**src/rtl/mem_rr_arbiter_pkg.sv**
```systemverilog
// Shared types for the SDRAM round-robin arbiter: FSM states, the latched command, default sizing.
// Default sizing mirrors main_config (NUM_MEMORY_MASTERS, MEM_ADDR_WIDTH); physical address is fixed at 20 bits.
package mem_rr_arbiter_pkg;

    localparam int NUM_MEMORY_MASTERS  = 16;
    localparam int MEM_ADDR_WIDTH      = 16;
    localparam int MEM_PHYS_ADDR_WIDTH = 20;
    localparam int MEM_DATA_WIDTH      = 16;

    typedef enum logic [1:0] {
        IDLE    = 2'd0,
        ISSUE   = 2'd1,
        WAIT_RD = 2'd2
    } mem_arb_state_t;

    typedef struct packed {
        logic                           we;
        logic [MEM_PHYS_ADDR_WIDTH-1:0] addr;
        logic [MEM_DATA_WIDTH-1:0]      wdata;
    } mem_arb_cmd_t;

endpackage

```
**src/rtl/mem_rr_arbiter_picker.sv**
```systemverilog
// Purpose: round-robin pick of the first set request searching upward from last+1, wrapping.
// Latency: purely combinational. Backpressure: none; the caller decides when to consume the pick.
module rr_priority_picker #(
    parameter int N  = 16,
    parameter int IW = $clog2(N)
) (
    input  logic [N-1:0]  req,
    input  logic [IW-1:0] last,
    output logic [IW-1:0] idx,
    output logic          found
);

    logic [IW-1:0] start;
    logic [IW-1:0] offset;
    logic [N-1:0]  rot;

    // N is a power of two, so IW-bit additions wrap modulo N for free.
    always_comb begin
        start  = last + IW'(1);
        rot    = '0;
        offset = '0;
        for (int i = 0; i < N; i++) begin
            rot[i] = req[start + IW'(i)];
        end
        for (int i = N - 1; i >= 0; i--) begin
            if (rot[i]) begin
                offset = IW'(i);
            end
        end
        found = |rot;
        idx   = start + offset;
    end

endmodule

```
**src/rtl/mem_rr_arbiter.sv**
```systemverilog
// Purpose: round-robin sharing of one SDRAM command port, one command outstanding; MEM_ARB_WATCHDOG_EN adds a timeout.
// Latency: request->mem_req 1 cycle, accept/read data->ack 1 cycle. Backpressure: holds command until mem_ready_i.
module mem_rr_arbiter
    import mem_rr_arbiter_pkg::*;
#(
    parameter int NUM_MASTERS = NUM_MEMORY_MASTERS,
    parameter int ADDR_WIDTH  = MEM_ADDR_WIDTH,
    parameter int DATA_WIDTH  = 16,
    parameter int TIMEOUT     = 255
) (
    input  logic                                      clk_i,
    input  logic                                      srst_i,
    input  logic [NUM_MASTERS-1:0]                    req_i,
    input  logic [NUM_MASTERS-1:0]                    we_i,
    input  logic [NUM_MASTERS*ADDR_WIDTH-1:0]         addr_i,
    input  logic [NUM_MASTERS*DATA_WIDTH-1:0]         wdata_i,
    output logic [NUM_MASTERS-1:0]                    ack_o,
    output logic [NUM_MASTERS-1:0]                    rvalid_o,
    output logic [DATA_WIDTH-1:0]                     rdata_o,
    output logic [NUM_MASTERS-1:0]                    err_o,
    output logic                                      mem_req_o,
    output logic                                      mem_we_o,
    output logic [ADDR_WIDTH+$clog2(NUM_MASTERS)-1:0] mem_addr_o,
    output logic [DATA_WIDTH-1:0]                     mem_wdata_o,
    input  logic                                      mem_ready_i,
    input  logic                                      mem_rvalid_i,
    input  logic [DATA_WIDTH-1:0]                     mem_rdata_i
);

    localparam int IW  = $clog2(NUM_MASTERS);
    localparam int PAW = ADDR_WIDTH + IW;

    mem_arb_state_t         state_q, state_d;
    mem_arb_cmd_t           cmd_q;
    logic [IW-1:0]          gnt_q, last_q, pick_idx;
    logic                   pick_found, load;
    logic [NUM_MASTERS-1:0] eligible;
    logic [NUM_MASTERS-1:0] ack_q, ack_d, rvalid_q, rvalid_d;
    logic [DATA_WIDTH-1:0]  rdata_q, rdata_d;
    logic                   mem_req_q;
    logic [ADDR_WIDTH-1:0]  addr_arr  [NUM_MASTERS];
    logic [DATA_WIDTH-1:0]  wdata_arr [NUM_MASTERS];

    always_comb begin
        for (int i = 0; i < NUM_MASTERS; i++) begin
            addr_arr[i]  = addr_i[i*ADDR_WIDTH +: ADDR_WIDTH];
            wdata_arr[i] = wdata_i[i*DATA_WIDTH +: DATA_WIDTH];
        end
    end

    // A master whose ack is visible this cycle may still hold req_i; keep it out.
    assign eligible = req_i & ~ack_q;

    rr_priority_picker #(.N(NUM_MASTERS), .IW(IW)) u_picker (
        .req   (eligible),
        .last  (last_q),
        .idx   (pick_idx),
        .found (pick_found)
    );

`ifdef MEM_ARB_WATCHDOG_EN
    localparam int CW = $clog2(TIMEOUT + 1);
    logic [CW-1:0]          wd_cnt_q;
    logic                   wd_hit;
    logic [NUM_MASTERS-1:0] err_q, err_d;

    assign wd_hit = (state_q != IDLE) && (wd_cnt_q == CW'(TIMEOUT));

    always_ff @(posedge clk_i) begin
        if (srst_i || load) begin
            wd_cnt_q <= '0;
        end else if (state_q != IDLE && wd_cnt_q != CW'(TIMEOUT)) begin
            wd_cnt_q <= wd_cnt_q + CW'(1);
        end
    end

    always_ff @(posedge clk_i) begin
        if (srst_i) begin
            err_q <= '0;
        end else begin
            err_q <= err_d;
        end
    end

    assign err_o = err_q;
`else
    assign err_o = '0;
`endif

    always_comb begin
        state_d  = state_q;
        load     = 1'b0;
        ack_d    = '0;
        rvalid_d = '0;
        rdata_d  = '0;
`ifdef MEM_ARB_WATCHDOG_EN
        err_d    = '0;
`endif
        case (state_q)
            IDLE: begin
                if (pick_found) begin
                    load    = 1'b1;
                    state_d = ISSUE;
                end
            end
            // mem_req_o is high throughout ISSUE, so mem_ready_i alone completes the handshake.
            ISSUE: begin
                if (mem_ready_i) begin
                    if (cmd_q.we) begin
                        ack_d[gnt_q] = 1'b1;
                        state_d      = IDLE;
                    end else begin
                        state_d = WAIT_RD;
                    end
                end
`ifdef MEM_ARB_WATCHDOG_EN
                else if (wd_hit) begin
                    ack_d[gnt_q] = 1'b1;
                    err_d[gnt_q] = 1'b1;
                    state_d      = IDLE;
                end
`endif
            end
            WAIT_RD: begin
                if (mem_rvalid_i) begin
                    ack_d[gnt_q]    = 1'b1;
                    rvalid_d[gnt_q] = 1'b1;
                    rdata_d         = mem_rdata_i;
                    state_d         = IDLE;
                end
`ifdef MEM_ARB_WATCHDOG_EN
                else if (wd_hit) begin
                    ack_d[gnt_q] = 1'b1;
                    err_d[gnt_q] = 1'b1;
                    state_d      = IDLE;
                end
`endif
            end
            default: state_d = IDLE;
        endcase
    end

    always_ff @(posedge clk_i) begin
        if (srst_i) begin
            state_q <= IDLE;
        end else begin
            state_q <= state_d;
        end
    end

    always_ff @(posedge clk_i) begin
        if (srst_i) begin
            last_q    <= IW'(NUM_MASTERS - 1);
            gnt_q     <= '0;
            cmd_q     <= '0;
            ack_q     <= '0;
            rvalid_q  <= '0;
            rdata_q   <= '0;
            mem_req_q <= 1'b0;
        end else begin
            ack_q     <= ack_d;
            rvalid_q  <= rvalid_d;
            rdata_q   <= rdata_d;
            mem_req_q <= (state_d == ISSUE);
            if (load) begin
                gnt_q       <= pick_idx;
                last_q      <= pick_idx;
                cmd_q.we    <= we_i[pick_idx];
                cmd_q.addr  <= MEM_PHYS_ADDR_WIDTH'({pick_idx, addr_arr[pick_idx]});
                cmd_q.wdata <= MEM_DATA_WIDTH'(wdata_arr[pick_idx]);
            end
        end
    end

    assign ack_o       = ack_q;
    assign rvalid_o    = rvalid_q;
    assign rdata_o     = rdata_q;
    assign mem_req_o   = mem_req_q;
    assign mem_we_o    = cmd_q.we;
    assign mem_addr_o  = cmd_q.addr[PAW-1:0];
    assign mem_wdata_o = cmd_q.wdata[DATA_WIDTH-1:0];

endmodule
```
**config.mk**
```make
export PLATFORM = ihp-sg13g2
export DESIGN_NAME = mem_rr_arbiter
export DESIGN_NICKNAME = d
export VERILOG_FILES = /design/src/rtl/mem_rr_arbiter_pkg.sv /design/src/rtl/mem_rr_arbiter_picker.sv /design/src/rtl/mem_rr_arbiter.sv
export SDC_FILE = /design/constraint.sdc
export NUM_CORES = 1
export LEC_CHECK = 0
export BUFFER_PORTS_ARGS = -buffer_cell sg13g2_buf_2
export CORE_MARGIN = 20
export CORE_UTILIZATION = 35
export DETAILED_ROUTE_END_ITERATION = 12
export PLACE_DENSITY = 0.71
export SYNTH_ARGS = -nofsm -noshare
export SYNTH_HDL_FRONTEND = slang
export SYNTH_SLANG_ARGS = --single-unit
```
**constraint.sdc**
```tcl
create_clock -name clk_i -period 3.98 [get_ports clk_i]
set_clock_uncertainty 0.05 [all_clocks]
set_input_delay 0.199 -clock clk_i [delete_from_list [all_inputs] [get_ports clk_i]]
set_output_delay 0.199 -clock clk_i [all_outputs]
set_load 0.005 [all_outputs]
```
==> metrics, run 1 <==
count of state elements after synthesis=91; Setup WS post-layout=0.263 ns; root buf cell=buf_8; first-pass GRT wire length=106 mm; number of port buffers=between 600 and 700; Final min period=3.72 ns; area delta synth->final=36.3%; grt ovf=0; cell mode on critical path=buf_1; Synth Cell Area=19400 sq um; Synth warnings=1; highest-delay cell along the critical path=a221oi_1; Max-cap violations=0; largest net degree at the start of global routing=17; Worst EP arrival=3.82 ns; sequential area share after synthesis=23.0%; via count=11847; row cnt=61; Routed WL=77.3 mm; antenna cell count=0; final setup vio count=0; die area=75800 sq um; gp weighted congestion=0.756; Die Width=275 microns; vias in the first global route=around 12000; CP Class=reg2reg; initial antenna violation count=0; cell count after synthesis=~1200; share of layout cells above drive strength 1=between 30% and 40%; post-DR wirelength/cell=39.9 microns; run status=finished with violations; actual slew at the worst max-slew pin=around 0.58 ns; DRC=0; # Taps=0; top_reg_cell synth=dfrbpq_1; violated checks=max-fanout violations; max-fanout violation count=1; CTS sink count=91; Fin Setup TNS=0 ns; Worst-Skew Late Latency=about 0.3 ns; Via density=6.11; ranking of synthesized cells by area=mux4_1 (34%), dfrbpq_1 (23%), inv_1 (8.5%); crit start category=flip-flop; nets=2500; Longest Clk Path Bufs=2; final hold vios=0; worst hold path type=in2reg; fin crit share=93.4%; post-synth top area share=33.6%; initial core utilization=between 30% and 40%; Num CTS Buffers=17; R2R setup slack=approximately 0.26 ns; GR Util All Layers=12.8%; crit-path max cell delay=0.37 ns; Reg clk slew, reported paths=0.03 ns; Top Family by Delay on Critical Path=buffers and inverters; final max-slew violation count=0; Post-synth top cells=inv_1 (303), mux4_1 (171), dfrbpq_1 (91), buf_1 (80), mux2_1 (72); Die Y=275 microns; syn_area_per_cell=16.7 sq um; CTS tree=done; pre-CTS setup slack=0.209 ns; critical-path cell list=buf_1 > nor3_2 > nor2b_1 > buf_1 > mux4_1 > nand3_1 > a21o_1 > nand4_1 > a221oi_1 > a21o_1 > a21o_1 > xnor2_1 > buf_8 > buf_1 > buf_1 > mux4_1 > o21ai_1 > a221oi_1; CP bufs+invs=5; count leader, synth=inv_1; Synth area leader=mux4_1; RSZ-0062 raised after global routing=false; relative slew slack=76.7%; Unique masters post-synth=37; Iteration-0 DRC Markers=784; Peak Freq=0.269 GHz; CP required=4.08 ns; Fillers=3182; CORE AREA=between 50000 and 60000 sq um; Pre-antenna DRT Iters=5; hpwl dp=about 70 mm; CP Max Fanout=8; Finished Core Util=about half; Crit. End Element=flip-flop; io pins=666; post-route ant nets=0; H-tree levels=4
path summary, 6_finish.rpt:
kind / startpoint / end / cells after the start
setup / recovery: last_q[1]$_SDFFE_PP1P_ / mem_wdata_o[6]$_SDFFE_PP0P_ / 18
hold / removal: srst_i / mem_wdata_o[12]$_SDFFE_PP0P_ / 4
setup reg to reg: last_q[1]$_SDFFE_PP1P_ / mem_wdata_o[6]$_SDFFE_PP0P_ / 18
hold reg to reg: mem_addr_o[19]$_SDFFE_PP0P_ / ack_o[0]$_SDFF_PP0_ / 1
cells by family (layout without fill, tap and decap cells):
family	Yosys count	count (layout)	synth area share (%)
flip-flops	91	91	23.0
multiplexers	243	243	40.3
other	2	107	0.0749
buffers and inverters	442	1114	17.0
AO/OA/AOI/OAI	137	137	7.64
XOR/XNOR	16	16	1.20
AND/OR/NAND/NOR	231	231	10.7
metal layers:
| layer | GRT usage, % | vias to the layer above | wire length (microns) |
|---|---|---|---|
| Metal2 | 31.4 | 5672 | 39700 |
| Metal3 | 20.3 | 504 | 33700 |
| Metal1 | - | 5661 | - |
| Metal4 | 0.659 | 10 | 3820 |
| Metal5 | 0 | - | 43 |
sequential cells by signal (all words and copies together), names as in the netlist:
register and cells:
last_q 4, mem_we_o 1, mem_wdata_o 16, rvalid_o 16, ack_o 16, mem_addr_o 20
state_q 2, rdata_o 16
timing repair:
action,4_1_cts,5_1_grt
resized for setup,0,1
hold buffers,16,0
hold endpoints to repair,16,0
endpoints found under the setup margin,0,6
setup buffers,0,2
final cells by class:
cell class              count  area [sq um]  share of cell area, %
clock buffers              17           749                   2.83
clock inverters             5          27.2                  0.103
inverters                 304          1660                   6.27
multi-input cells         627         11600                   43.9
flip-flops and latches     91          4460                   16.9
tie cells                 107           777                   2.94
repair buffers            788          7160                   27.1
tightest hold or removal path: stages:
cell and delay, ns:
buf_2 0.07, a21oi_1 0.04, o21ai_1 0.04, a221oi_1 0.04
metrics by stage:
| step | hold WS, ns | instances | cell area, sq um |
|---|---|---|---|
| final | 0.0752 | 1939 | 26400 |
| after global routing | 0.0660 | 1939 | 26400 |
| after CTS | 0.0595 | 1937 | 26400 |
| after detailed placement | 0.275 | 1899 | 25400 |
| after global placement | 0.250 | 1899 | 25400 |
| after floorplan | 0.236 | 1267 | 20200 |
layout by cell type (no fill, tap or decap), types with 16 or more instances in the layout:
cell	n
buf_16	16
buf_2	669
buf_1	96
mux4_1	171
nor3_1	20
tiehi	91
o21ai_1	44
mux2_1	72
nor2b_1	31
nand2b_1	32
nor2_1	43
a21oi_1	38
and2_1	24
dlygate4sd3_1	16
nand3_1	27
tielo	16
nand2_1	19
dfrbpq_1	91
a221oi_1	35
inv_1	308
Power of run 1 is left out: the tool's default activity adds up to more than one toggle a clock period on the data nets, which glitch-free logic cannot reach.
==> inputs of run 2 (changes only) <==
--- a/config.mk
+++ b/config.mk
@@ -7,9 +7,9 @@
 export LEC_CHECK = 0
 export BUFFER_PORTS_ARGS = -buffer_cell sg13g2_buf_2
 export CORE_MARGIN = 20
-export CORE_UTILIZATION = 35
+export CORE_UTILIZATION = 40
 export DETAILED_ROUTE_END_ITERATION = 12
-export PLACE_DENSITY = 0.71
+export PLACE_DENSITY = 0.78
 export SYNTH_ARGS = -nofsm -noshare
 export SYNTH_HDL_FRONTEND = slang
 export SYNTH_SLANG_ARGS = --single-unit
==> run 2 against run 1 <==
The flow still finishes with violations (max-fanout violations); sequential cell count did not move; wire length fell by 3.1%; count of clock-buffer cells in the layout unchanged; worst hold slack worse by 0.043 ns; final cell count grew 0.41%; critical path type unchanged; design area grew 0.43%; first-iteration DRC count down 7.5%; global-route usage grew 1.2 points; register-to-register slack about the same.
==> metrics, run 2 (synthesis results as in run 1) <==
CP Class=reg2reg; largest net degree at the start of global routing=17; post-DR wirelength/cell=between 30 and 40 microns; row cnt=57; worst hold path type=in2reg; Peak Freq=0.270 GHz; first-pass GRT wire length=approximately 100 mm; Reg clk slew, reported paths=0.03 ns; vias in the first global route=approximately 12000; CP required=roughly 4.1 ns; run status=finished with violations; Final min period=roughly 3.7 ns; # Taps=0; Iteration-0 DRC Markers=725; Worst-Skew Late Latency=0.30 ns; cell mode on critical path=buf_1; final max-slew violation count=0; nets=2508; Crit. End Element=flip-flop; Longest Clk Path Bufs=2; Num CTS Buffers=17; initial antenna violation count=0; H-tree levels=4; max reg flops=20; GR Util All Layers=14.0%; io pins=~670; CP bufs+invs=6; violated checks=max-fanout violations; initial core utilization=40.9%; crit start category=flip-flop; relative slew slack=82.5%; final setup vio count=0; Fillers=2555; number of port buffers=649; Pre-antenna DRT Iters=5; gp weighted congestion=0.763; post-route ant nets=0; DRC=0; Worst EP arrival=3.81 ns; RSZ-0062 raised after global routing=false; CTS tree=done; most common cell after layout, fill and taps aside=buf_2; area delta synth->final=36.9%; crit-path max cell delay=0.37 ns; highest-delay cell along the critical path=a221oi_1; Die Y=260 microns; Routed WL=between 70 and 80 mm; Top Family by Delay on Critical Path=buffers and inverters; most frequent cells in the layout=buf_2 (672), inv_1 (308), mux4_1 (171), buf_1 (98); Via density=6.14; hpwl dp=66.5 mm; antenna cell count=0; share of layout cells above drive strength 1=36.2%; CP Max Fanout=8; grt ovf=0; max-fanout violation count=1; Max-cap violations=0; critical-path cell list=buf_1 > buf_1 > inv_1 > buf_1 > nor2_1 > a22oi_1 > nand2_1 > nor3_1 > nand4_1 > a221oi_1 > a21o_1 > a21o_1 > xor2_1 > buf_4 > buf_2 > mux4_1 > mux2_1 > a221oi_1; final hold vios=0; via count=11954; root buf cell=buf_8; fin crit share=between 90 and 100%; Die Width=between 200 and 300 microns; CTS sink count=91; CORE AREA=47400 sq um; actual slew at the worst max-slew pin=0.439 ns; die area=67700 sq um; Fin Setup TNS=0 ns
[run 2: area by class of cell]
| cell class | instances | area [sq um] | area share, % |
|---|---|---|---|
| tie cells | 107 | 777 | 2.92 |
| clock buffers | 17 | 749 | 2.82 |
| clock inverters | 5 | 27.2 | 0.103 |
| multi-input cells | 627 | 11600 | 43.7 |
| flip-flops and latches | 91 | 4460 | 16.8 |
| inverters | 304 | 1660 | 6.24 |
| repair buffers | 796 | 7270 | 27.4 |
[run 2: per-stage QoR]
stage | cells | worst slack [ns] | instance area (sq um) | utilization [%] | hold slack, ns
after floorplan | 1267 | 1.16 | 20200 | - | 0.236
after global placement | 1903 | 0.340 | 25500 | 53.8 | 0.246
after detailed placement | 1903 | 0.242 | 25500 | 53.8 | 0.254
after CTS | 1941 | 0.225 | 26500 | 55.9 | 0.00130
after global routing | 1947 | 0.0338 | 26600 | 56.1 | 0.0115
final | 1947 | 0.277 | 26600 | 56.1 | 0.0326
[run 2: final timing paths]
| kind | start | end | slack, ns | depth (start not counted) |
|---|---|---|---|---|
| worst max register to register | last_q[1]$_SDFFE_PP1P_ | mem_wdata_o[14]$_SDFFE_PP0P_ | 0.28 | 18 |
| worst min-delay path | srst_i | state_q[1]$_SDFF_PP0_ | 0.03 | 2 |
| worst min register to register | mem_wdata_o[8]$_SDFFE_PP0P_ | mem_wdata_o[8]$_SDFFE_PP0P_ | 0.26 | 2 |
| worst max-delay path | last_q[1]$_SDFFE_PP1P_ | mem_wdata_o[14]$_SDFFE_PP0P_ | 0.28 | 18 |
[run 2: timing repair]
action,in CTS,in global routing
hold buffers,16,0
setup buffers,0,6
hold endpoints to repair,16,0
endpoints found under the setup margin,0,17
resized for setup,0,2
[run 2: metal layers]
layer / share of wire [%] / wire length [microns] / GRT usage, %
Metal2: 50 / 37100 / 34.3
Metal3: 43 / 32600 / 21.9
Metal4: 6.5 / 4850 / 0.974
Metal5: 0.47 / 350 / 0.233
Power of run 2 is left out for the same reason.
==> inputs of run 3 (changes only) <==
--- a/config.mk
+++ b/config.mk
@@ -5,11 +5,12 @@
 export SDC_FILE = /design/constraint.sdc
 export NUM_CORES = 1
 export LEC_CHECK = 0
+export ABC_AREA = 1
 export BUFFER_PORTS_ARGS = -buffer_cell sg13g2_buf_2
 export CORE_MARGIN = 20
 export CORE_UTILIZATION = 40
 export DETAILED_ROUTE_END_ITERATION = 12
-export PLACE_DENSITY = 0.78
+export PLACE_DENSITY = 0.77
 export SYNTH_ARGS = -nofsm -noshare
 export SYNTH_HDL_FRONTEND = slang
 export SYNTH_SLANG_ARGS = --single-unit
==> run 3 against run 2 <==
The flow still finishes with violations (max-fanout violations); wire length is 9.5% higher; via count rose by 29%; sequential cell count unchanged; non-clock buffer count increased by 84; global-route usage up 0.58 points; critical path depth grew 12; final cell count up 40%; critical endpoint is now mem_addr_o[4]$_SDFFE_PP0P_; largest cell class unchanged; highest routed layer unchanged.
==> metrics, run 3 <==
run status=finished with violations; violated checks=max-fanout violations; Worst EP arrival=3.72 ns; Worst Hold Depth=3; final max-slew violation count=0; Via density=5.67; Critical Path Stages=30; GR Util All Layers=14.6%; CP Class=reg2reg; Post-synth top cells=nand3_1 (378), nand2_1 (362), nand2b_1 (240), o21ai_1 (172), inv_1 (162); cell count after synthesis=1893; CP required=4.10 ns; CTS sink count=91; DRC=0; top_reg_cell synth=dfrbpq_1; syn_area_per_cell=10.9 sq um; H-tree levels=4; Simple-Gate Fraction of Synth Area=48.7%; share of layout cells above drive strength 1=28.2%; row cnt=59; nets=3287; Reg2Reg Depth=30; Crit. End Element=flip-flop; die area=71500 sq um; area delta synth->final=33.5%; fin crit share=90.4%; initial core utilization=40.9%; Iteration-0 DRC Markers=1050; Fillers=3145; post-synth top area share=21.6%; crit-path max cell delay=~0.27 ns; Synth Cell Area=20700 sq um; Top Family by Delay on Critical Path=simple AND/OR/NAND/NOR gates; io pins=666; Die Width=267 microns; count leader, synth=nand3_1; combinational family with the most area after synthesis=simple AND/OR/NAND/NOR gates; max-fanout violation count=1; Num CTS Buffers=17; initial antenna violation count=0; Synth area leader=dfrbpq_1; Synth warnings=1; Worst-Skew Late Latency=0.30 ns; final hold vios=0; worst hold path type=in2reg; count of state elements after synthesis=91; Longest Clk Path Bufs=2; ranking of synthesized cells by area=dfrbpq_1 (22%), nand3_1 (17%), nand2_1 (13%); grt ovf=0; final setup vio count=0; actual slew at the worst max-slew pin=0.613 ns; Peak Freq=0.278 GHz; gp weighted congestion=roughly 0.71; post-route ant nets=0; post-DR wirelength/cell=30.1 microns; sequential area share after synthesis=21.6%; Die Y=267 microns; first-pass GRT wire length=117 mm; CP bufs+invs=5; cell mode on critical path=nand2_2; CP Max Fanout=8; Final min period=3.60 ns; CORE AREA=slightly above 50000 sq um; Compound-Gate Fraction of Synth Area=12.2%; xor and xnor area share after synthesis=0.632%; most frequent cells in the layout=buf_2 (660), nand3_1 (378), nand2_1 (362), nand2b_1 (240), buf_1 (203); highest-delay cell along the critical path=dfrbpq_1; RSZ-0062 raised after global routing=false; # Taps=0; number of port buffers=649; antenna cell count=0; mux cell area share after synthesis=0.877%; relative slew slack=between 70% and 80%; Routed WL=82.0 mm; Max-cap violations=0; max reg flops=20; vias in the first global route=roughly 15000; root buf cell=buf_8; via count=15452; most common cell after layout, fill and taps aside=buf_2; crit start category=flip-flop; largest net degree at the start of global routing=17; Fin Setup TNS=0 ns; Pre-antenna DRT Iters=5; hpwl dp=72.2 mm; Reg clk slew, reported paths=around 0.030 ns; CTS tree=done; hold_ws=0.0846 ns; Unique masters post-synth=31
-- run 3: cell count changes in the layout (fill, tap and decap cells not counted), moves of 105 or more --
cell / change
inv_1: -141
mux4_1: -171
nand2b_1: +208
o21ai_1: +128
nand3_1: +351
nand2_1: +343
buf_1: +105
-- run 3: final cells by class --
type	instances	area (sq um)	share of cell area (%)
clock buffers	17	749	2.71
flip-flops and latches	91	4460	16.1
multi-input cells	1458	12900	46.8
clock inverters	5	27.2	0.0986
repair buffers	880	7750	28.1
inverters	168	940	3.40
tie cells	107	777	2.81
-- run 3: cell families (layout without fill, tap and decap cells) --
family	count (synthesis)	after routing
and+or+nand+nor	1179	1179
muxes	10	10
AOI/OAI and AO/OA	260	260
buffers and inverters	342	1070
other	2	107
DFF	91	91
xor gates and xnor gates	9	9
-- run 3: per-stage QoR --
step / cells / cell area, sq um / utilization (%) / worst slack [ns]
after floorplan: 1998 / 21400 / - / 1.28
after CTS: 2726 / 27600 / 54.5 / 0.414
after global routing: 2726 / 27600 / 54.5 / 0.00689
after global placement: 2688 / 26600 / 52.5 / 0.482
final: 2726 / 27600 / 54.5 / 0.383
after detailed placement: 2688 / 26600 / 52.5 / 0.437
-- run 3: worst min-delay path, delay by kind of cell --
kind | cells | cell delay [ns]
simple gates | 1 | 0.08
compound gates | 1 | 0.06
buf+inv | 1 | 0.06
-- run 3: repair_timing --
item | CTS | global route
resized for setup | 0 | 0
setup buffers | 0 | 0
endpoints found under the hold margin | 16 | 0
hold buffers | 16 | 0
-- run 3: routing by layer --
layer	GRT usage [%]	vias up	routed length (microns)
Metal1	-	7666	-
Metal2	34.6	7093	39600
Metal3	24.0	681	37700
Metal4	0.883	12	4690
Metal5	0	-	45
-- run 3: path summary, 6_finish.rpt --
| path | startpoint | end | slack, ns |
|---|---|---|---|
| setup / recovery | last_q[0]$_SDFFE_PP1P_ | mem_addr_o[4]$_SDFFE_PP0P_ | 0.38 |
| hold / removal | mem_ready_i | state_q[0]$_SDFF_PP0_ | 0.08 |
| hold reg to reg | mem_addr_o[18]$_SDFFE_PP0P_ | mem_addr_o[18]$_SDFFE_PP0P_ | 0.28 |
| setup reg to reg | last_q[0]$_SDFFE_PP1P_ | mem_addr_o[4]$_SDFFE_PP0P_ | 0.38 |
Power of run 3 is left out for the same reason.
